The PDK used here is IHP SG13G2 with a modified .lib file: the timing, capacitance and power values were changed, while the .lef, .gds and wire RC files are unchanged. All results below are for the modified .lib, and differ from what the original PDK gives.

File: src/rtl/ps2_host_tx.sv
`timescale 1ns/1ps
// ps2_host_tx: PS/2 host-to-device command transmitter.
// Inhibits the bus, issues a request-to-send, shifts a byte plus odd parity and checks the device ACK.
module ps2_host_tx #(
  parameter int INHIBIT_CYCLES = 1500,
  parameter int TIMEOUT_CYCLES = 30000
) (
  input  logic       sys_clock,
  input  logic       reset,
  input  logic       ps2_clk_in,
  input  logic       ps2_din,
  output logic       ps2_clk_oe,
  output logic       ps2_dat_oe,
  input  logic [7:0] tx_data,
  input  logic       tx_start,
  output logic       busy,
  output logic       done,
  output logic       error
);

  localparam int INH_W = $clog2(INHIBIT_CYCLES + 1);
  localparam int TMO_W = $clog2(TIMEOUT_CYCLES + 1);

  typedef enum logic [2:0] {
    IDLE,
    INHIBIT,
    REQUEST,
    SHIFT,
    ACK,
    WAIT_IDLE
  } state_t;

  state_t           r_state;
  logic             r_clkMeta;
  logic             r_clkSync;
  logic             r_clkPrev;
  logic             r_datMeta;
  logic             r_datSync;
  logic [7:0]       r_data;
  logic             r_parity;
  logic [3:0]       r_edgeCnt;
  logic [INH_W-1:0] r_inhCnt;
  logic [TMO_W-1:0] r_tmoCnt;
  logic             r_clkOe;
  logic             r_datOe;
  logic             r_busy;
  logic             r_done;
  logic             r_error;

  logic             w_clkFall;
  logic             w_inhLast;
  logic             w_timeout;

  assign w_clkFall = r_clkPrev & ~r_clkSync;
  assign w_inhLast = (r_inhCnt == INH_W'(INHIBIT_CYCLES - 1));
  assign w_timeout = (r_tmoCnt == TMO_W'(TIMEOUT_CYCLES - 1));

  assign ps2_clk_oe = r_clkOe;
  assign ps2_dat_oe = r_datOe;
  assign busy       = r_busy;
  assign done       = r_done;
  assign error      = r_error;

  // Both lines are idle-high, so the synchronizers reset to 1 to avoid a spurious edge.
  always_ff @(posedge sys_clock) begin
    if (reset) begin
      r_clkMeta <= 1'b1;
      r_clkSync <= 1'b1;
      r_clkPrev <= 1'b1;
      r_datMeta <= 1'b1;
      r_datSync <= 1'b1;
    end else begin
      r_clkMeta <= ps2_clk_in;
      r_clkSync <= r_clkMeta;
      r_clkPrev <= r_clkSync;
      r_datMeta <= ps2_din;
      r_datSync <= r_datMeta;
    end
  end

  always_ff @(posedge sys_clock) begin
    if (reset) begin
      r_state   <= IDLE;
      r_data    <= '0;
      r_parity  <= 1'b0;
      r_edgeCnt <= '0;
      r_inhCnt  <= '0;
      r_tmoCnt  <= '0;
      r_clkOe   <= 1'b0;
      r_datOe   <= 1'b0;
      r_busy    <= 1'b0;
      r_done    <= 1'b0;
      r_error   <= 1'b0;
    end else begin
      r_done  <= 1'b0;
      r_error <= 1'b0;
      unique case (r_state)
        IDLE: begin
          if (tx_start) begin
            r_data   <= tx_data;
            r_parity <= ~^tx_data;
            r_busy   <= 1'b1;
            r_clkOe  <= 1'b1;
            r_datOe  <= 1'b0;
            r_inhCnt <= '0;
            r_state  <= INHIBIT;
          end
        end

        INHIBIT: begin
          if (w_inhLast) begin
            r_datOe <= 1'b1;
            r_state <= REQUEST;
          end else begin
            r_inhCnt <= r_inhCnt + 1'b1;
          end
        end

        REQUEST: begin
          r_clkOe   <= 1'b0;
          r_edgeCnt <= '0;
          r_tmoCnt  <= '0;
          r_state   <= SHIFT;
        end

        // r_edgeCnt holds the number of falling edges already seen in this frame.
        SHIFT: begin
          if (w_clkFall) begin
            r_tmoCnt  <= '0;
            r_edgeCnt <= r_edgeCnt + 4'd1;
            if (r_edgeCnt < 4'd8) begin
              r_datOe <= ~r_data[r_edgeCnt[2:0]];
            end else if (r_edgeCnt == 4'd8) begin
              r_datOe <= ~r_parity;
            end else begin
              r_datOe <= 1'b0;
              r_state <= ACK;
            end
          end else if (w_timeout) begin
            r_clkOe <= 1'b0;
            r_datOe <= 1'b0;
            r_busy  <= 1'b0;
            r_error <= 1'b1;
            r_state <= IDLE;
          end else begin
            r_tmoCnt <= r_tmoCnt + 1'b1;
          end
        end

        ACK: begin
          if (w_clkFall) begin
            r_tmoCnt <= '0;
            if (!r_datSync) begin
              r_state <= WAIT_IDLE;
            end else begin
              r_busy  <= 1'b0;
              r_error <= 1'b1;
              r_state <= IDLE;
            end
          end else if (w_timeout) begin
            r_clkOe <= 1'b0;
            r_datOe <= 1'b0;
            r_busy  <= 1'b0;
            r_error <= 1'b1;
            r_state <= IDLE;
          end else begin
            r_tmoCnt <= r_tmoCnt + 1'b1;
          end
        end

        // The device must release both lines before the bus is handed back.
        WAIT_IDLE: begin
          if (r_clkSync && r_datSync) begin
            r_busy  <= 1'b0;
            r_done  <= 1'b1;
            r_state <= IDLE;
          end else if (w_clkFall) begin
            r_tmoCnt <= '0;
          end else if (w_timeout) begin
            r_clkOe <= 1'b0;
            r_datOe <= 1'b0;
            r_busy  <= 1'b0;
            r_error <= 1'b1;
            r_state <= IDLE;
          end else begin
            r_tmoCnt <= r_tmoCnt + 1'b1;
          end
        end

        default: begin
          r_clkOe <= 1'b0;
          r_datOe <= 1'b0;
          r_busy  <= 1'b0;
          r_state <= IDLE;
        end
      endcase
    end
  end

endmodule

File: config.mk
export PLATFORM = ihp-sg13g2
export DESIGN_NAME = ps2_host_tx
export DESIGN_NICKNAME = d
export VERILOG_FILES = /design/src/rtl/ps2_host_tx.sv
export SDC_FILE = /design/constraint.sdc
export NUM_CORES = 1
export LEC_CHECK = 0
export BUFFER_PORTS_ARGS = -buffer_cell sg13g2_buf_2
export CAP_MARGIN = 20
export CORE_MARGIN = 18
export CORE_UTILIZATION = 56
export DETAILED_ROUTE_END_ITERATION = 10
export LIB_FILES = /design/modified/sg13g2_stdcell_typ_1p20V_25C.lib
export PLACE_DENSITY = 0.86
export SETUP_SLACK_MARGIN = 0.15
export SLEW_MARGIN = 20
export SYNTH_ARGS = -nofsm -noshare
export SYNTH_HDL_FRONTEND = slang
export SYNTH_SLANG_ARGS = --single-unit
File: constraint.sdc
create_clock -name sys_clock -period 2.9 [get_ports sys_clock]
set_input_delay 0.29 -clock sys_clock [delete_from_list [all_inputs] [get_ports sys_clock]]
set_output_delay 0.29 -clock sys_clock [all_outputs]
set_load 0.05 [all_outputs]
File: ihp-sg13g2_excerpts/config.mk
# Some lines of ihp-sg13g2/config.mk
# A value set with ?= is a default, which the design's own settings replace.
export DONT_USE_CELLS += \
sg13g2_lgcp_1 \
sg13g2_sighold \
sg13g2_slgcp_1 \
sg13g2_dfrbp_2
export MIN_ROUTING_LAYER    ?= Metal2
export MAX_ROUTING_LAYER    ?= Metal5
File: ihp-sg13g2_excerpts/tech.lef
# Some lines of ihp-sg13g2/lef/sg13g2_tech.lef
LAYER Metal1
  TYPE ROUTING ;
  DIRECTION HORIZONTAL ;
  PITCH 0.42 ;
  WIDTH 0.16 ;
END Metal1
LAYER Metal2
  TYPE ROUTING ;
  DIRECTION VERTICAL ;
  PITCH 0.48 ;
  WIDTH 0.20 ;
END Metal2
LAYER Metal3
  TYPE ROUTING ;
  DIRECTION HORIZONTAL ;
  PITCH 0.42 ;
  WIDTH 0.20 ;
END Metal3
LAYER Metal4
  TYPE ROUTING ;
  DIRECTION VERTICAL ;
  PITCH 0.48 ;
  WIDTH 0.20 ;
END Metal4
LAYER Metal5
  TYPE ROUTING ;
  DIRECTION HORIZONTAL ;
  PITCH 0.42 ;
  WIDTH 0.20 ;
END Metal5
# Some lines of ihp-sg13g2/lef/sg13g2_stdcell.lef
SITE CoreSite
  CLASS CORE ;
  SIZE 0.48 BY 3.78 ;
END CoreSite
File: ihp-sg13g2_excerpts/setRC.tcl
# Some lines of ihp-sg13g2/setRC.tcl
# kohm/um and pF/um, for estimates until the routed wires are extracted.
set_layer_rc -layer Metal2 -resistance 2.53519E-03 -capacitance 1.69121E-04
set_layer_rc -layer Metal3 -resistance 1.54329E-03 -capacitance 1.82832E-04
set_layer_rc -layer Metal4 -resistance 6.31424E-04 -capacitance 1.66454E-04
set_layer_rc -layer Metal5 -resistance 6.84051E-04 -capacitance 8.57431E-05
set_wire_rc -signal -resistance 2.07259E-03 -capacitance 1.73072E-04
set_wire_rc -clock -resistance 2.48603E-03 -capacitance 1.44812E-04
File: ihp-sg13g2_excerpts/modified/cells.lib
/* Modified .lib (not the original IHP SG13G2 values) */
/* An excerpt, not the whole library; the values are the modified ones that the flow read. It holds,
   for a selection of cell families, the type with the most total area after synthesis of run 1.
   Some cells of the worst setup path after synthesis of run 1 are included. Some of that path's
   arcs have their delay table, with only the index points near the path's slews and loads. Where
   several tables fit an arc's edges, the slowest sets its delay; tables that set no delay on this
   path are left out. Further tables are examples, with their first few index points only. Other
   cells, attributes and tables are omitted. */
/* /design/modified/sg13g2_stdcell_typ_1p20V_25C.lib (modified) */
library (sg13g2_stdcell_typ_1p20V_25C) {
  delay_model : table_lookup;
  capacitive_load_unit (1,pf);
  leakage_power_unit : "1pW";
  time_unit : "1ns";
  voltage_unit : "1V";
  input_threshold_pct_fall : 50;
  input_threshold_pct_rise : 50;
  nom_voltage : 1.2;
  output_threshold_pct_fall : 50;
  output_threshold_pct_rise : 50;
  slew_lower_threshold_pct_fall : 20;
  slew_lower_threshold_pct_rise : 20;
  slew_upper_threshold_pct_fall : 80;
  slew_upper_threshold_pct_rise : 80;
  power_lut_template (POWER_7x7ds1) {
    variable_1 : input_transition_time;
    variable_2 : total_output_net_capacitance;
  }
  lu_table_template (TIMING_DELAY_7x7ds1) {
    variable_1 : input_net_transition;
    variable_2 : total_output_net_capacitance;
  }
  power_lut_template (passive_POWER_7x1ds1) {
    variable_1 : input_transition_time;
  }
  cell (sg13g2_a21oi_1) {
    area : 9.072;
    cell_leakage_power : 178.584;
    pin (Y) {
      direction : "output";
      function : "!((A1*A2)+B1)";
      timing () {
        related_pin : "A1";
        timing_sense : negative_unate;
        timing_type : combinational;
        cell_rise (TIMING_DELAY_7x7ds1) {
          index_1 ("0.0186, 0.0966, 0.174");
          index_2 ("0.001, 0.0234, 0.039");
          values ( \
            "0.0445647, 0.169768, 0.255299", \
            "0.0690154, 0.200604, 0.286538", \
            "0.0823998, 0.226529, 0.313557" \
          );
        }
      }
    }
    pin (A1) {
      direction : "input";
      capacitance : 0.00412907;
    }
    pin (A2) {
      direction : "input";
      capacitance : 0.0041778;
    }
    pin (B1) {
      direction : "input";
      capacitance : 0.00394326;
    }
  }
  cell (sg13g2_and2_1) {
    area : 9.072;
    cell_leakage_power : 137.61;
    pin (X) {
      direction : "output";
      function : "(A*B)";
    }
    pin (A) {
      direction : "input";
      capacitance : 0.00251713;
    }
    pin (B) {
      direction : "input";
      capacitance : 0.00251076;
    }
  }
  cell (sg13g2_and4_1) {
    area : 14.5152;
    pin (X) {
      direction : "output";
      function : "(A*B*C*D)";
      timing () {
        related_pin : "D";
        timing_sense : positive_unate;
        timing_type : combinational;
        cell_rise (TIMING_DELAY_7x7ds1) {
          index_1 ("0.0186, 0.0966, 0.174");
          index_2 ("0.001, 0.0234, 0.039");
          values ( \
            "0.127099, 0.202489, 0.243918", \
            "0.152533, 0.228272, 0.269586", \
            "0.171214, 0.247904, 0.289208" \
          );
        }
      }
    }
    pin (A) {
      direction : "input";
      capacitance : 0.00234607;
    }
    pin (B) {
      direction : "input";
      capacitance : 0.00247083;
    }
    pin (C) {
      direction : "input";
      capacitance : 0.00246628;
    }
    pin (D) {
      direction : "input";
      capacitance : 0.00247416;
    }
  }
  cell (sg13g2_buf_1) {
    area : 7.2576;
    cell_leakage_power : 93.7694;
    pin (X) {
      direction : "output";
      function : "A";
    }
    pin (A) {
      direction : "input";
      capacitance : 0.00316875;
    }
  }
  cell (sg13g2_buf_4) {
    area : 14.5152;
    pin (X) {
      direction : "output";
      function : "A";
      timing () {
        related_pin : "A";
        timing_sense : positive_unate;
        timing_type : combinational;
        cell_rise (TIMING_DELAY_7x7ds1) {
          index_1 ("0.0186, 0.0966");
          index_2 ("0.001, 0.0936, 0.156");
          values ( \
            "0.0524384, 0.108389, 0.140966", \
            "0.0832959, 0.140122, 0.172529" \
          );
        }
      }
    }
    pin (A) {
      direction : "input";
      capacitance : 0.00518301;
    }
  }
  cell (sg13g2_dfrbpq_1) {
    area : 48.9888;
    cell_leakage_power : 867.877;
    pin (Q) {
      direction : "output";
      function : "IQ";
      timing () {
        related_pin : "CLK";
        timing_sense : non_unate;
        timing_type : rising_edge;
        cell_rise (TIMING_DELAY_7x7ds1) {
          index_1 ("0.0186, 0.0966, 0.174");
          index_2 ("0.001, 0.0234, 0.039");
          values ( \
            "0.132865, 0.188323, 0.225141", \
            "0.164801, 0.220747, 0.257664", \
            "0.186619, 0.242462, 0.27937" \
          );
        }
      }
    }
    pin (CLK) {
      direction : "input";
      capacitance : 0.00379446;
      internal_power () {
        rise_power (passive_POWER_7x1ds1) {
          index_1 ("0.0186, 0.0966");
          values ( \
            "0.00994212, 0.00959445" \
          );
        }
      }
    }
    pin (D) {
      direction : "input";
      capacitance : 0.00194488;
    }
    pin (RESET_B) {
      direction : "input";
      capacitance : 0.00696872;
    }
    ff (IQ,IQN) {
      clear : "RESET_B'";
      clocked_on : "CLK";
      next_state : "D";
    }
  }
  cell (sg13g2_inv_1) {
    area : 5.4432;
    cell_leakage_power : 57.3329;
    pin (Y) {
      direction : "output";
      function : "!(A)";
      timing () {
        related_pin : "A";
        timing_sense : negative_unate;
        timing_type : combinational;
        cell_rise (TIMING_DELAY_7x7ds1) {
          index_1 ("0.0186, 0.0966, 0.174");
          index_2 ("0.001, 0.0234");
          values ( \
            "0.0119275, 0.0492402", \
            "0.0231034, 0.0738798", \
            "0.0286864, 0.0933974" \
          );
        }
      }
    }
    pin (A) {
      direction : "input";
      capacitance : 0.00301082;
    }
  }
  cell (sg13g2_mux2_1) {
    area : 18.144;
    cell_leakage_power : 335.021;
    pin (X) {
      direction : "output";
      function : "(!S*A0)+(S*A1)";
      timing () {
        related_pin : "A0";
        timing_sense : positive_unate;
        timing_type : combinational;
        cell_rise (TIMING_DELAY_7x7ds1) {
          index_1 ("0.0186, 0.0966");
          index_2 ("0.001, 0.0234, 0.039");
          values ( \
            "0.0427694, 0.0810001, 0.105031", \
            "0.0619949, 0.100406, 0.124489" \
          );
        }
      }
    }
    pin (A0) {
      direction : "input";
      capacitance : 0.00314202;
    }
    pin (A1) {
      direction : "input";
      capacitance : 0.00325961;
    }
    pin (S) {
      direction : "input";
      capacitance : 0.00570685;
    }
  }
  cell (sg13g2_nand2_1) {
    area : 7.2576;
    cell_leakage_power : 80.4331;
    pin (Y) {
      direction : "output";
      function : "!(A*B)";
    }
    pin (A) {
      direction : "input";
      capacitance : 0.00412688;
    }
    pin (B) {
      direction : "input";
      capacitance : 0.00425871;
    }
  }
  cell (sg13g2_nand2_2) {
    area : 10.8864;
    pin (Y) {
      direction : "output";
      function : "!(A*B)";
      timing () {
        related_pin : "B";
        timing_sense : negative_unate;
        timing_type : combinational;
        cell_fall (TIMING_DELAY_7x7ds1) {
          index_1 ("0.0186, 0.0966, 0.174");
          index_2 ("0.001, 0.0468, 0.078");
          values ( \
            "0.0298504, 0.118535, 0.177713", \
            "0.0510464, 0.151436, 0.211251", \
            "0.0629464, 0.179516, 0.242041" \
          );
        }
      }
    }
    pin (A) {
      direction : "input";
      capacitance : 0.00799602;
    }
    pin (B) {
      direction : "input";
      capacitance : 0.00816978;
    }
  }
  cell (sg13g2_nor2_1) {
    area : 7.2576;
    cell_leakage_power : 92.0451;
    pin (Y) {
      direction : "output";
      function : "!(A+B)";
      timing () {
        related_pin : "B";
        timing_sense : negative_unate;
        timing_type : combinational;
        cell_rise (TIMING_DELAY_7x7ds1) {
          index_1 ("0.0186, 0.0966");
          index_2 ("0.001, 0.0234");
          values ( \
            "0.0219751, 0.104088", \
            "0.0361573, 0.125977" \
          );
        }
      }
      internal_power () {
        related_pin : "B";
        rise_power (POWER_7x7ds1) {
          index_1 ("0.0186, 0.0966");
          index_2 ("0.001, 0.0234");
          values ( \
            "0.00156733, 0.00186049", \
            "0.0015088, 0.00168276" \
          );
        }
      }
    }
    pin (A) {
      direction : "input";
      capacitance : 0.0040137;
    }
    pin (B) {
      direction : "input";
      capacitance : 0.00385316;
    }
  }
  cell (sg13g2_o21ai_1) {
    area : 9.072;
    cell_leakage_power : 196.292;
    pin (Y) {
      direction : "output";
      function : "!((A1+A2)*B1)";
      timing () {
        related_pin : "A1";
        timing_sense : negative_unate;
        timing_type : combinational;
        cell_rise (TIMING_DELAY_7x7ds1) {
          index_1 ("0.0186, 0.0966, 0.174");
          index_2 ("0.001, 0.0234, 0.039");
          values ( \
            "0.0360944, 0.120759, 0.178731", \
            "0.0514881, 0.138257, 0.196383", \
            "0.0614974, 0.153233, 0.211571" \
          );
        }
      }
    }
    pin (A1) {
      direction : "input";
      capacitance : 0.00354013;
    }
    pin (A2) {
      direction : "input";
      capacitance : 0.00350763;
    }
    pin (B1) {
      direction : "input";
      capacitance : 0.00337011;
    }
  }
  cell (sg13g2_or2_1) {
    area : 9.072;
    cell_leakage_power : 151.661;
    pin (X) {
      direction : "output";
      function : "(A+B)";
      timing () {
        related_pin : "A";
        timing_sense : positive_unate;
        timing_type : combinational;
        cell_rise (TIMING_DELAY_7x7ds1) {
          index_1 ("0.0186, 0.0966, 0.174");
          index_2 ("0.001, 0.0234, 0.039");
          values ( \
            "0.037202, 0.0807451, 0.109411", \
            "0.0617301, 0.105618, 0.134319", \
            "0.077548, 0.12201, 0.150684" \
          );
        }
      }
    }
    pin (A) {
      direction : "input";
      capacitance : 0.00313531;
    }
    pin (B) {
      direction : "input";
      capacitance : 0.00291734;
    }
  }
  cell (sg13g2_tiehi) {
    area : 7.2576;
    cell_leakage_power : 85.9378;
    pin (L_HI) {
      direction : "output";
      function : "1";
    }
  }
  cell (sg13g2_xnor2_1) {
    area : 14.5152;
    cell_leakage_power : 206.453;
    pin (Y) {
      direction : "output";
      function : "!(A^B)";
      internal_power () {
        related_pin : "B";
        rise_power (POWER_7x7ds1) {
          index_1 ("0.0186, 0.0966, 0.174");
          index_2 ("0.001, 0.0234");
          values ( \
            "0.00596599, 0.0059412", \
            "0.0057131, 0.00583134", \
            "0.00571729, 0.0058418" \
          );
        }
      }
    }
    pin (A) {
      direction : "input";
      capacitance : 0.0081516;
    }
    pin (B) {
      direction : "input";
      capacitance : 0.00737805;
    }
  }
  cell (sg13g2_xor2_1) {
    area : 14.5152;
    pin (X) {
      direction : "output";
      function : "(A^B)";
      timing () {
        related_pin : "B";
        timing_sense : positive_unate;
        timing_type : combinational;
        when : "!A";
        cell_fall (TIMING_DELAY_7x7ds1) {
          index_1 ("0.0966, 0.174");
          index_2 ("0.001, 0.0234");
          values ( \
            "0.0717939, 0.111702", \
            "0.0853971, 0.126309" \
          );
        }
      }
    }
    pin (A) {
      direction : "input";
      capacitance : 0.00833064;
    }
    pin (B) {
      direction : "input";
      capacitance : 0.00744663;
    }
  }
}
# results with the modified .lib
==> Word level (Yosys, flattened, before mapping) <==
Cells that the tools add are included.
{ "classes": {"bitwise": 8, "n_reduce_logical": 17, "n_eq_ne": 17, "n_addsub": 3, "muxes": 49, "magnitude_cmp": 2} }
{ "op_table": {"columns": ["cell", "count"], "rows": [
  ["15-bit 2-to-1 mux", 3],
  ["15-bit one-hot mux with 3 select lines", 1],
  ["3-bit 2-to-1 mux", 10],
  ["1-bit 2-to-1 mux", 24],
  ["11-bit 2-to-1 mux", 2],
  ["11-bit one-hot mux with 2 select lines", 1],
  ["3-bit one-hot mux with 6 select lines", 1],
  ["15-bit by 1-bit adder with 15-bit output, second input constant", 1],
  ["15-bit == test, second input constant", 1],
  ["3-bit inequality test, second input constant", 4],
  ["11-bit by 1-bit adder with 11-bit output, second input constant", 1],
  ["11-bit == test, second input constant", 1],
  ["2-bit inequality test, second input constant", 5],
  ["3-bit AND reduction", 3],
  ["4-bit one-hot mux with 2 select lines", 1],
  ["8-bit XNOR reduction", 1],
  ["1-bit inverter", 7],
  ["3-bit by 2-bit == test with 1-bit output, second input constant", 2],
  ["3-bit == test, second input constant", 2],
  ["1-bit one-hot mux with 6 select lines", 1],
  ["2-bit AND reduction", 3],
  ["2-bit OR reduction", 3],
  ["1-bit one-hot mux with 5 select lines", 1],
  ["5-bit AND reduction", 1],
  ["15 further kinds", 16]
]} }
{ "word_totals": {"output_inout_bits": 5, "in_bits": 13, "regBits": 52, "wordCells": 112} }

==> Logic depth before layout (Yosys ltp) <==
Gate-level depths: netlist of run 1.
{ "logic_depth": {"ltp_word": 6, "mapped_depth": 7, "depth_no_buf": 6} }

==> Least setup slack after synthesis of run 1 <==
No wires, ideal clock.
{ "synth_path": {"path_type": "register -> register", "startpoint": "register r_tmoCnt[1]", "endpoint": "register r_tmoCnt[13]", "setup_ps": 100, "required_time_ps": 2800, "stages_incl_launch_ff": 8, "path_slack_ps": 1893, "t_arrival_ps": 907, "period_less_slack_ps": 1007, "path_buffers": 1, "cell_sequence": "dfrbpq_1 -> and4_1 -> buf_4 -> nand2_2 -> nor4_2 -> nand4_1 -> xor2_1 -> nor2_1"} }
{ "synth_via": {"elab_chain_len": 5, "elab_cells_between_ends": 6, "cone_classes": "1 x add/sub; 1 x eq/ne; 4 x mux"} }
{ "synth_rtl": {"columns": ["item", "line", "source"], "rows": [
  ["start: declaration", "43", "logic [TMO_W-1:0] r_tmoCnt;"],
  ["start signal: assignment", "146", "r_tmoCnt <= r_tmoCnt + 1'b1;"],
  ["start signal: assignment", "167", "r_tmoCnt <= r_tmoCnt + 1'b1;"],
  ["start signal: assignment", "186", "r_tmoCnt <= r_tmoCnt + 1'b1;"],
  ["15-bit by 1-bit adder with 15-bit output / 15-bit == test (equally long branches)", null, null],
  ["15-bit 2-to-1 mux *", "139, 160, 179", null],
  ["15-bit 2-to-1 mux *", "128", "if (w_clkFall) begin"],
  ["15-bit 2-to-1 mux", "173", "if (r_clkSync && r_datSync) begin"],
  ["15-bit one-hot mux with 3 select lines *", "97", "unique case (r_state)"]
]} }
Every way passes the cells marked *; elsewhere a longest branch is shown, timed or not. The select of a mux whose other input is x is not followed.
A chain may end at the register's enable or synchronous reset.

==> Final worst setup path of run 1 <==
{ "layout_path": {"startpoint": "register r_state[2]", "endpoint": "register r_tmoCnt[14]"} }
{ "layout_via": {"elab_chain_len": 4, "elab_cells_between_ends": 9, "cone_classes": "5 x eq/ne; 1 x mux; 3 x reduce/logical"} }
{ "layout_rtl": {"columns": ["item", "line", "source"], "rows": [
  ["start: declaration", "33", "state_t r_state;"],
  ["start signal: assignment", "83", "r_state <= IDLE;"],
  ["start signal: assignment", "106", "r_state <= INHIBIT;"],
  ["start signal: assignment", "113", "r_state <= REQUEST;"],
  ["3-bit by 2-bit == test with 1-bit output / 3-bit == test (equally long branches)", "97", null],
  ["2-bit OR reduction (no line)", null, null],
  ["3-bit nonzero test (no line)", null, null],
  ["2-bit AND reduction (no line)", null, null]
]} }
Parallel ways exist; a longest one is shown, timed or not.

==> Cells and area after synthesis of run 1, for the excerpt's cell types <==
{ "synth_cells_by_type": {"columns": ["cell_type", "count", "total_area_um2"], "rows": [
  ["dfrbpq_1", 52, 2547.4],
  ["nor2_1", 40, 290.3],
  ["xnor2_1", 19, 275.8],
  ["a21oi_1", 28, 254.0],
  ["nand2_1", 35, 254.0],
  ["xor2_1", 10, 145.2],
  ["buf_1", 13, 94.3],
  ["or2_1", 8, 72.6],
  ["and2_1", 7, 63.5],
  ["o21ai_1", 7, 63.5],
  ["inv_1", 11, 59.9],
  ["and4_1", 4, 58.1],
  ["mux2_1", 3, 54.4],
  ["buf_4", 2, 29.0],
  ["nand2_2", 1, 10.9],
  ["tiehi", 1, 7.3],
  ["types not in the excerpt (20)", 89, 976.0],
  ["total", 330, 5256.1]
]} }

==> Slew, load and delay along the worst setup path after synthesis of run 1 <==
No wires, ideal clock.
{ "synth_path_start": {"path_type": "register -> register", "launch_clk_at_ns": 0.0000} }
{ "synth_arcs": {"columns": ["cell_type", "arc", "edge_in_out", "in_slew_ns", "output_load_pF", "arc_delay_ns", "t_out_ns"], "rows": [
  ["dfrbpq_1", "CLK->Q", "rise->rise", 0.0000, 0.0197, 0.1714, 0.1714],
  ["and4_1", "D->X", "rise->rise", 0.0755, 0.0054, 0.1605, 0.3319],
  ["buf_4", "A->X", "rise->rise", 0.0440, 0.0253, 0.0772, 0.4091],
  ["nand2_2", "B->Y", "rise->fall", 0.0319, 0.0143, 0.0599, 0.4690],
  ["nor4_2", "C->Y", "fall->rise", 0.0522, 0.0294, 0.1694, 0.6384],
  ["nand4_1", "C->Y", "rise->fall", 0.1890, 0.0073, 0.1599, 0.7983],
  ["xor2_1", "B->X", "fall->fall", 0.1148, 0.0038, 0.0799, 0.8782],
  ["nor2_1", "B->Y", "fall->rise", 0.0381, 0.0019, 0.0290, 0.9072]
]} }
{ "synth_path_end": {"t_arrival_ns": 0.9072, "required_time_ns": 2.7998, "path_slack_ns": 1.8925} }

# results with the modified .lib
==> summary.txt, run 1 <==
Run status
  – Outcome: finished clean

Route
  – Number of vias per cell: 5.63
  – WL Metal4: between 300 and 400 um
  – First-pass DRT Iterations: 4
  – Routed Metal3 length: around 3500 um
  – Vias: ~2.3k
  – Drt wl/cell: between 15 and 20 um
  – Antenna Nets Post-Route: 0
  – DR iter-0 viols: ~160
  – Metal2 WL: 4260 um
  – Post-route DRC: 0
  – Routed Wire Length: between 8000 and 9000 um

Global routing
  – Total global routing overflow: 0
  – Initial antenna violation count: 0
  – First-pass GRT wire length: 13700 um
  – Vias in the first global route: about 2.4k
  – Total track usage: 0.0677
  – Pin count of the biggest net entering global routing: 9

Worst setup path
  – Crit start category: register
  – Crit Path Max Fanout: 8
  – CP endpoint kind: register
  – CP most frequent cell: buf_1
  – Buffers plus inverters on the worst setup path: 2
  – Delay-heaviest family, CP: simple AND/OR/NAND/NOR gates
  – CP cell instances: buf_1 -> buf_1 -> nor2b_2 -> a21oi_2 -> nor4_2 -> nand4_1 -> xor2_1 -> nor2_1
  – Crit path required time: between 2 and 3 ns
  – Crit path arrival time: around 1.4 ns
  – CP peak stage delay: between 0.2 and 0.25 ns
  – CP max-delay cell: nor4_2
  – Setup CP Type: reg2reg
  – Critical path launch point: r_state[2]
  – Reg-to-Reg Start: r_state[2]

STA
  – Tcrit/Tclk final: 0.461
  – PnR worst setup slack: 1.56 ns
  – Final count of negative-setup-slack endpoints: 0
  – Worst-Margin Slew: 0.439 ns
  – Final Max Tran Viols: 0
  – Pins over their fanout limit: 0
  – F_max: 748 MHz
  – RSZ-0062 raised after global routing: false
  – Post-route setup TNS: 0 ns
  – WHS: approximately 0.23 ns
  – Hold Vio Cnt, Final: 0
  – Final Critical Period: ~1.3 ns
  – Setup Skew: 0.00429 ns
  – Max-slew headroom: 0.825

Worst hold path
  – Hold WC Path Type: in2reg
  – Hold_sp: ps2_clk_in

Yosys
  – Post-Syn Area: approximately 0.0053 mm2
  – Synth top area share: 0.485
  – #FFs+latches synth: between 50 and 60
  – Most area-consuming cells after synthesis: dfrbpq_1 (48%), nor2_1 (5.5%), xnor2_1 (5.2%), nand2_1 (4.8%), a21oi_1 (4.8%)
  – Cell taking the most area after synthesis: dfrbpq_1
  – Gate Count Post-Synth: 330
  – Synth Flop Type: dfrbpq_1
  – Distinct cells, synth: 36
  – Mean Syn Cell Area: about 16 um2
  – Part of the Yosys area used for sequential elements: 0.485
  – YS warnings: 1

Final layout
  – Area growth from synthesis to layout: 12.9%
  – Share of cells above drive strength 1: 0.0922
  – Layout Nets: roughly 420
  – N_diodes: 0
  – Design Area, Final: 0.00594 mm2
  – Reg area: about 0.0025 mm2
  – Area of the multi-input gates: 0.00250 mm2
  – Most frequent cells in the layout: dfrbpq_1 (52), tiehi (52), nor2_1 (40)
  – Fillers: 469

CTS
  – # hold bufs at CTS: 0
  – Worst-path clk slew: 0.04 ns
  – CTS Buf Count: 9
  – Clock latency on the worst-skew pair: ~0.18 ns
  – Clock root cell: buf_4
  – CTS max path bufs: 2
  – Post-CTS Setup Bufs: 0
  – CTS tree: done
  – Clock Sinks: 52
  – # resized after CTS: 0
  – H-tree levels: 3

Placed design
  – Post-DP HPWL: 6300 um
  – Port Buf Inserts: 17
  – Worst slack, placed: between 1.5 and 2 ns
  – Final GP Congestion: between 0.5 and 0.6
  – DP Area: between 0.005 and 0.006 mm2

Pwr
  – Comb power frac: 0.113
  – Sw Share: 0.236
  – Worst vdd ir: ~2.6 mV
  – Power per cell area: 230 mW/mm2
  – Pwr Total: 1.36 mW
  – Sw Pwr: roughly 0.32 mW
  – Internal: about 1.0 mW
  – Pleak: between 300 and 400 nW
  – Register share of total power: 0.671
  – Clk pwr share: 0.216

Die
  – Row count: 25
  – Die X: 133 um
  – Core Region: slightly above 0.009 mm2
  – Num ports: 18
  – Tapcells: 0
  – DIE AREA: 0.0177 mm2
  – Die height: 133 um
  – Initial Util: 0.577

Flow run
  – # Max-Cap Violations: 0
-- area by class of cell --
type | instances | share of cell area
Tie cell | 52 | 0.0636
Sequential cell | 52 | 0.429
Clock buffer | 13 | 0.0281
Timing Repair Buffer | 35 | 0.0480
Multi-Input combinational cell | 249 | 0.421
Inverter | 11 | 0.0101
-- Yosys cell counts, types with 2 or more instances --
cell and count:
nor2_1 40, buf_4 2, xor2_1 10, inv_1 11, buf_2 2, nand3_1 19, nand2_1 35, a21o_1 6
o21ai_1 7, xnor2_1 19, a21oi_1 28, a22oi_1 5, nor4_2 2, dfrbpq_1 52, nand2b_1 9, buf_1 13
mux2_1 3, and4_1 4, nor2b_1 3, nor4_1 4, or3_1 3, or2_1 8, nor3_1 17, nor2b_2 2
and2_1 7, nand4_1 7, a221oi_1 2, nand3b_1 2
-- routing by layer --
layer,share of wire,track usage
Metal2,0.53,0.178
Metal5,0,0
Metal3,0.43,0.102
Metal4,0.039,0
-- registers in the layout, indices dropped and copies added (netlist names) --
signal and cells:
r_inhCnt 11, r_edgeCnt 4, r_parity 1, busy 1, r_tmoCnt 15, ps2_clk_oe 1, ps2_dat_oe 1, r_data 8
r_clkMeta 1, r_datSync 1, r_clkSync 1, r_clkPrev 1, r_datMeta 1, r_state 3, error 1, done 1
-- final timing paths --
| check | cells past startpoint | slack (ns) | endpoint |
|---|---|---|---|
| hold reg to reg | 1 | 0.23 | r_datSync |
| setup / recovery | 8 | 1.56 | r_tmoCnt[14] |
| hold / removal | 2 | 0.23 | r_clkMeta |
| setup reg to reg | 8 | 1.56 | r_tmoCnt[14] |
-- stage by stage --
step           std cells   util
4_1_cts              412  0.651
6_report             412  0.651
3_3_place_gp         399  0.633
2_1_floorplan        381      -
3_5_place_dp         399  0.633
5_1_grt              412  0.651
-- cell families (layout without fill, tap and decap cells) --
family | after synthesis | in the layout | synth area share
buf+inv | 28 | 59 | 0.0383
simple gates | 167 | 167 | 0.284
flops | 52 | 52 | 0.485
xor+xnor | 29 | 29 | 0.0801
other cells | 1 | 52 | 0.00138
compound gates | 49 | 49 | 0.0935
mux | 4 | 4 | 0.0176
-- power by group through the flow --
stage          Sequential (mW)  Combinational (mW)  Clock [mW]
5_1_grt                  0.916               0.171       0.331
3_3_place_gp             0.923               0.148           0
3_5_place_dp             0.925               0.151           0
6_report                 0.915               0.154       0.294
2_1_floorplan            0.929               0.110           0
4_1_cts                  0.914               0.153       0.307
Power figures use the tool's default switching activity.
==> run 2: changes to the inputs <==
ABC_AREA = 1   (was not set)
CORE_UTILIZATION = 54   (was 56)
clock period = 1.2 ns   (was 2.9 ns; I/O delays follow)
# results with the modified .lib
==> summary.txt, run 2 <==
Placed design
  – Post-DP HPWL: 6580 um
  – DP Area: 0.00575 mm2
  – Final GP Congestion: between 0.4 and 0.5
  – Inst Count DP: 443
  – Port Buf Inserts: 17

STA
  – Pins over their fanout limit: 0
  – Hold Vio Cnt, Final: 0
  – Post-route setup TNS: 0 ns
  – Setup Skew: ~0.0037 ns
  – Final count of negative-setup-slack endpoints: 0
  – Tcrit/Tclk final: 0.815
  – RSZ-0062 raised after global routing: false
  – Worst-Margin Slew: approximately 0.18 ns
  – F_max: 1020 MHz
  – Final Critical Period: a little under 1 ns
  – Final Max Tran Viols: 0
  – WHS: 0.0562 ns
  – Max-slew headroom: 0.930

Worst setup path
  – R2R Setup Slk: between 0.2 and 0.25 ns
  – Delay-heaviest family, CP: simple AND/OR/NAND/NOR gates
  – CP endpoint kind: register
  – Critical path launch point: r_state[1]
  – Reg-to-Reg Start: r_state[1]
  – CP cell instances: inv_2 -> nor2_2 -> nand2_2 -> nand2_1 -> nor2b_2 -> o21ai_1 -> buf_1 -> nor4_2 -> inv_2 -> o21ai_1 -> nor2_1
  – CP peak stage delay: 0.19 ns
  – CP max-delay cell: dfrbpq_2
  – Setup CP Type: reg2reg
  – Crit path required time: between 1 and 1.5 ns
  – Buffers plus inverters on the worst setup path: 3
  – Crit Path Max Fanout: 5
  – Crit path arrival time: 1.06 ns
  – Crit start category: register

Global routing
  – Metal3 Resource Use GR: 0.102
  – Busiest grt layer: Metal2
  – Initial antenna violation count: 0
  – Total track usage: 0.0688
  – Vias in the first global route: 2507
  – Total global routing overflow: 0
  – Pin count of the biggest net entering global routing: 9
  – First-pass GRT wire length: between 10000 and 15000 um
  – Grt Metal2 use: 0.181
  – Metal4 global-route usage: 0.00289

Yosys
  – Commonest cells in the netlist: nor2_1 (72), inv_1 (66), dfrbpq_1 (52)
  – Cell taking the most area after synthesis: dfrbpq_1
  – Post-Syn Area: ~0.0052 mm2
  – Part of the Yosys area used for sequential elements: 0.488
  – Mean Syn Cell Area: ~14 um2
  – Top-count cell post-synth: nor2_1
  – Most area-consuming cells after synthesis: dfrbpq_1 (49%), nor2_1 (10%), o21ai_1 (7.6%), inv_1 (6.9%), nor3_1 (5.4%)
  – Synth Flop Type: dfrbpq_1
  – Synth top area share: 0.488
  – #FFs+latches synth: 52
  – Gate Count Post-Synth: 373
  – YS warnings: 1
  – Distinct cells, synth: 26

Die
  – DIE AREA: 0.0180 mm2
  – Core Region: approximately 0.009 mm2
  – Die height: 134 um
  – Initial Util: 0.564
  – Die X: 134 um
  – Row count: 25
  – Tapcells: 0
  – Num ports: 18

Route
  – DR iter-0 viols: about 210
  – First-pass DRT Iterations: 4
  – Vias: about 2.5k
  – Post-route DRC: 0
  – Drt wl/cell: about 18 um
  – Antenna Nets Post-Route: 0
  – Routed Wire Length: 8510 um
  – Number of vias per cell: between 5 and 6

Final layout
  – Most frequent cells in the layout: nor2_1 (72), inv_1 (66), tiehi (52)
  – N_diodes: 0
  – Share of cells above drive strength 1: 0.143
  – Commonest non-fill, non-tap cell in the layout: nor2_1
  – Largest register by flop count: r_tmoCnt
  – Area growth from synthesis to layout: 14.6%
  – Biggest regs: r_tmoCnt (15), r_inhCnt (11), r_data (8)
  – Design Area, Final: roughly 0.0060 mm2
  – Fin cells: between 400 and 500
  – Number of flip-flops in the largest register: 15
  – Layout Nets: 473
  – Finished Core Util: 0.647
  – Fillers: roughly 490

CTS
  – Clock latency on the worst-skew pair: approximately 0.18 ns
  – CTS max path bufs: 2
  – H-tree levels: 3
  – CTS tree: done
  – Clock Sinks: 52
  – CTS Buf Count: 9
  – Worst-path clk slew: roughly 0.04 ns
  – Clock root cell: buf_4

Run status
  – Outcome: finished clean

Pwr
  – Sw Share: 0.309
  – Power per cell area: ~690 mW/mm2
  – Worst vdd ir: between 6 and 7 mV
  – Register share of total power: 0.602
  – Comb power frac: 0.227
  – Internal: 2.87 mW
  – Pleak: 323 nW
  – Clk pwr share: 0.171
  – Sw Pwr: 1.28 mW

Worst hold path
  – Hold WC Path Type: in2reg
  – Hold_sp: ps2_clk_in

Flow run
  – # Max-Cap Violations: 0
run 2: worst register-to-register path, stage delays in order (launching register included):
cell and delay, ns:
dfrbpq_2 0.19, inv_2 0.03, nor2_2 0.05, nand2_2 0.09, nand2_1 0.05, nor2b_2 0.07
o21ai_1 0.07, buf_1 0.09, nor4_2 0.13, inv_2 0.03, o21ai_1 0.05, nor2_1 0.03
run 2: cell families (layout without fill, tap and decap cells):
group           Yosys count  in the layout  share of synthesized area
compound gates           70             70                      0.124
xor+xnor                  7              7                     0.0195
buf+inv                  77            115                     0.0869
flops                    52             52                      0.488
other cells               1             52                    0.00139
simple gates            166            166                      0.281
run 2: timing repair:
| item | 4_1_cts | 5_1_grt |
|---|---|---|
| hold buffers | 0 | 0 |
| setup endpoints to repair | 4 | 19 |
| setup buffers | 2 | 4 |
| gates cloned | 0 | 0 |
| pin swaps | 1 | 3 |
| gates resized for setup | 0 | 8 |
run 2: area by class of cell:
cell class                 instances  area, um2  share of cell area
tie                               52        377              0.0630
multi-input combinational        243       2230               0.372
inverter                          71        396              0.0661
timing repair buffer              31        261              0.0436
sequential                        52       2560               0.427
clock buffer                      13        167              0.0279
run 2: path summary, 6_finish.rpt:
path | to | cells past startpoint
setup / recovery | r_tmoCnt[13] | 11
hold reg to reg | r_datSync | 2
hold / removal | r_clkMeta | 3
setup reg to reg | r_tmoCnt[13] | 11
run 2: through the flow:
step	total power [mW]	worst slack, ns
3_3_place_gp	3.41	0.168
5_1_grt	4.38	0.150
4_1_cts	4.14	0.161
6_report	4.16	0.222
2_1_floorplan	3.21	0.339
3_5_place_dp	3.42	0.146
run 2: per-layer routing:
metal	wire, um	vias to the layer above
Metal1	-	1360
Metal2	4570	1089
Metal3	3420	88
Metal4	521	0
Metal5	0	-
run 2: power groups by stage:
stage	clock, mW	sequential [mW]	combinational [mW]
after floorplan	0	2.54	0.675
after global placement	0	2.51	0.895
after detailed placement	0	2.52	0.906
after CTS	0.726	2.49	0.920
after global routing	0.796	2.52	1.06
final	0.709	2.50	0.945
==> run 3: changes to the inputs <==
clock period = 0.8 ns   (was 1.2 ns; I/O delays follow)
# results with the modified .lib
==> summary.txt, run 3 (synthesis results as in run 2) <==
STA
  – Worst-Margin Slew: 0.215 ns
  – F_max: between 900 and 1000 MHz
  – PnR worst setup slack: -0.202 ns
  – Max-slew headroom: 0.914
  – WHS: -0.00193 ns
  – RSZ-0062 raised after global routing: true
  – Hold Vio Cnt, Final: 1
  – Final count of negative-setup-slack endpoints: 39
  – Setup Skew: ~0.0071 ns
  – Final Critical Period: 1.00 ns
  – Tcrit/Tclk final: 1.25
  – Final Max Tran Viols: 0
  – Pins over their fanout limit: 0

Worst setup path
  – Reg-to-Reg Start: r_tmoCnt[1]
  – R2R Path End: r_tmoCnt[12]
  – Crit path required time: roughly 0.88 ns
  – Setup CP Type: reg2reg
  – CP max-delay cell: dfrbpq_2
  – Crit path arrival time: 1.09 ns
  – Depth of the most critical reg-to-reg path: 9
  – Crit Path Max Fanout: 3
  – CP peak stage delay: ~0.18 ns
  – CP cell instances: nand2_2 -> nor2_2 -> inv_2 -> nor2_2 -> nand4_1 -> buf_2 -> nor4_2 -> o21ai_1 -> nor2_1
  – Crit start category: register
  – CP most frequent cell: nor2_2
  – R2R Setup Slk: -0.20 ns
  – CP endpoint kind: register
  – Critical path launch point: r_tmoCnt[1]

Global routing
  – Total global routing overflow: 0
  – Total track usage: 0.100
  – Vias in the first global route: roughly 3.2k
  – Initial antenna violation count: 0
  – First-pass GRT wire length: just over 20000 um
  – Pin count of the biggest net entering global routing: 9

Route
  – Post-route DRC: 0
  – Drt wl/cell: 27.2 um
  – Routed Metal3 length: between 5000 and 6000 um
  – WL Metal4: approximately 2700 um
  – Antenna Nets Post-Route: 0
  – First-pass DRT Iterations: 4
  – Number of vias per cell: around 6.3
  – Vias: about 3.8k
  – Routed Wire Length: around 16000 um
  – DR iter-0 viols: 515
  – Metal2 WL: around 8000 um

Die
  – Core Region: 0.00925 mm2
  – Tapcells: 0
  – Die X: ~130 um
  – Num ports: 18
  – Die height: between 100 and 150 um
  – Initial Util: 0.564
  – DIE AREA: between 0.015 and 0.02 mm2
  – Row count: 25

Worst hold path
  – WHS Path Cells: 3
  – Hold EP: r_clkMeta
  – Hold WC Path Type: in2reg
  – Hold_sp: ps2_clk_in

Final layout
  – Largest register by flop count: r_tmoCnt
  – Most frequent cells in the layout: buf_1 (110), tiehi (52), nor2_1 (51)
  – Design Area, Final: ~0.0076 mm2
  – Biggest regs: r_tmoCnt (15), r_inhCnt (11), r_data (8)
  – Area of the multi-input gates: approximately 0.0025 mm2
  – Fillers: a little under 300
  – Commonest non-fill, non-tap cell in the layout: buf_1
  – Number of flip-flops in the largest register: 15
  – N_diodes: 0
  – Reg area: 0.00258 mm2
  – Share of cells above drive strength 1: 0.324
  – Fin cells: about 600
  – Layout Nets: slightly above 600
  – Area growth from synthesis to layout: 46.1%

Placed design
  – Inst Count DP: 513
  – Final GP Congestion: 0.464
  – Port Buf Inserts: 17
  – DP Area: ~0.0064 mm2
  – Worst slack, placed: -0.130 ns
  – Post-DP HPWL: between 7000 and 8000 um

Pwr
  – Worst vdd ir: about 11 mV
  – Pwr Total: just under 8 mW
  – Pleak: about 220 nW
  – Power per cell area: around 1000 mW/mm2

Flow run
  – # Max-Cap Violations: 0

CTS
  – CTS max path bufs: 2
  – Clock latency on the worst-skew pair: about 0.19 ns
  – CTS tree: done
  – Clock Sinks: 52
  – Worst-path clk slew: 0.05 ns
  – H-tree levels: 3
  – Clock root cell: buf_4
  – CTS Buf Count: 9

Run status
  – Outcome: complete, but fails checks
  – Failing checks: negative hold slack, negative setup slack
## run 3: how the worst max path moves through the flow
stage                   end  depth (start not counted)
2_1_floorplan  r_tmoCnt[13]                         11
3_3_place_gp    r_tmoCnt[3]                         12
3_5_place_dp    r_tmoCnt[3]                         12
4_1_cts          ps2_dat_oe                          9
5_1_grt        r_tmoCnt[13]                         11
6_report       r_tmoCnt[12]                          9
## run 3: worst max-delay path, delay by kind of cell (launching register included)
kind            cells  cell delay [ns]
flops               1             0.18
buf+inv             2             0.14
simple gates        6             0.51
compound gates      1             0.07
## run 3: final cells by class
cell class / instances / area share
tie cells: 52 / 0.0495
clock buffers: 13 / 0.0219
repair buffers: 162 / 0.198
clock inverters: 2 / 0.00143
multi-input cells: 243 / 0.333
flip-flops and latches: 52 / 0.338
inverters: 71 / 0.0587
## run 3: through the flow
stage                     utilization  TNS (ns)
after global routing            0.825     -6.66
after global placement          0.694     -1.16
after detailed placement        0.694     -2.07
after floorplan                     -   -0.0867
final                           0.825     -4.78
after CTS                       0.777     -2.65
## run 3: per-layer routing
| layer | GRT usage | up-vias | part of all wire |
|---|---|---|---|
| Metal1 | - | 1630 | - |
| Metal4 | 0.00998 | 2 | 0.16 |
| Metal5 | 0 | - | 0.0013 |
| Metal2 | 0.285 | 1750 | 0.48 |
| Metal3 | 0.128 | 389 | 0.36 |
## run 3: what timing repair did
item,in CTS,in global routing
resized for setup,57,47
setup buffers,41,26
pin swaps,33,33
gates cloned,0,0
hold buffers,0,0
endpoints found under the setup margin,47,47
## run 3: power by group
| group | total [mW] | internal [mW] | switching (mW) |
|---|---|---|---|
| sequential | 3.76 | 3.55 | 0.208 |
| clock | 1.16 | 0.378 | 0.780 |
| combinational | 2.82 | 1.00 | 1.81 |
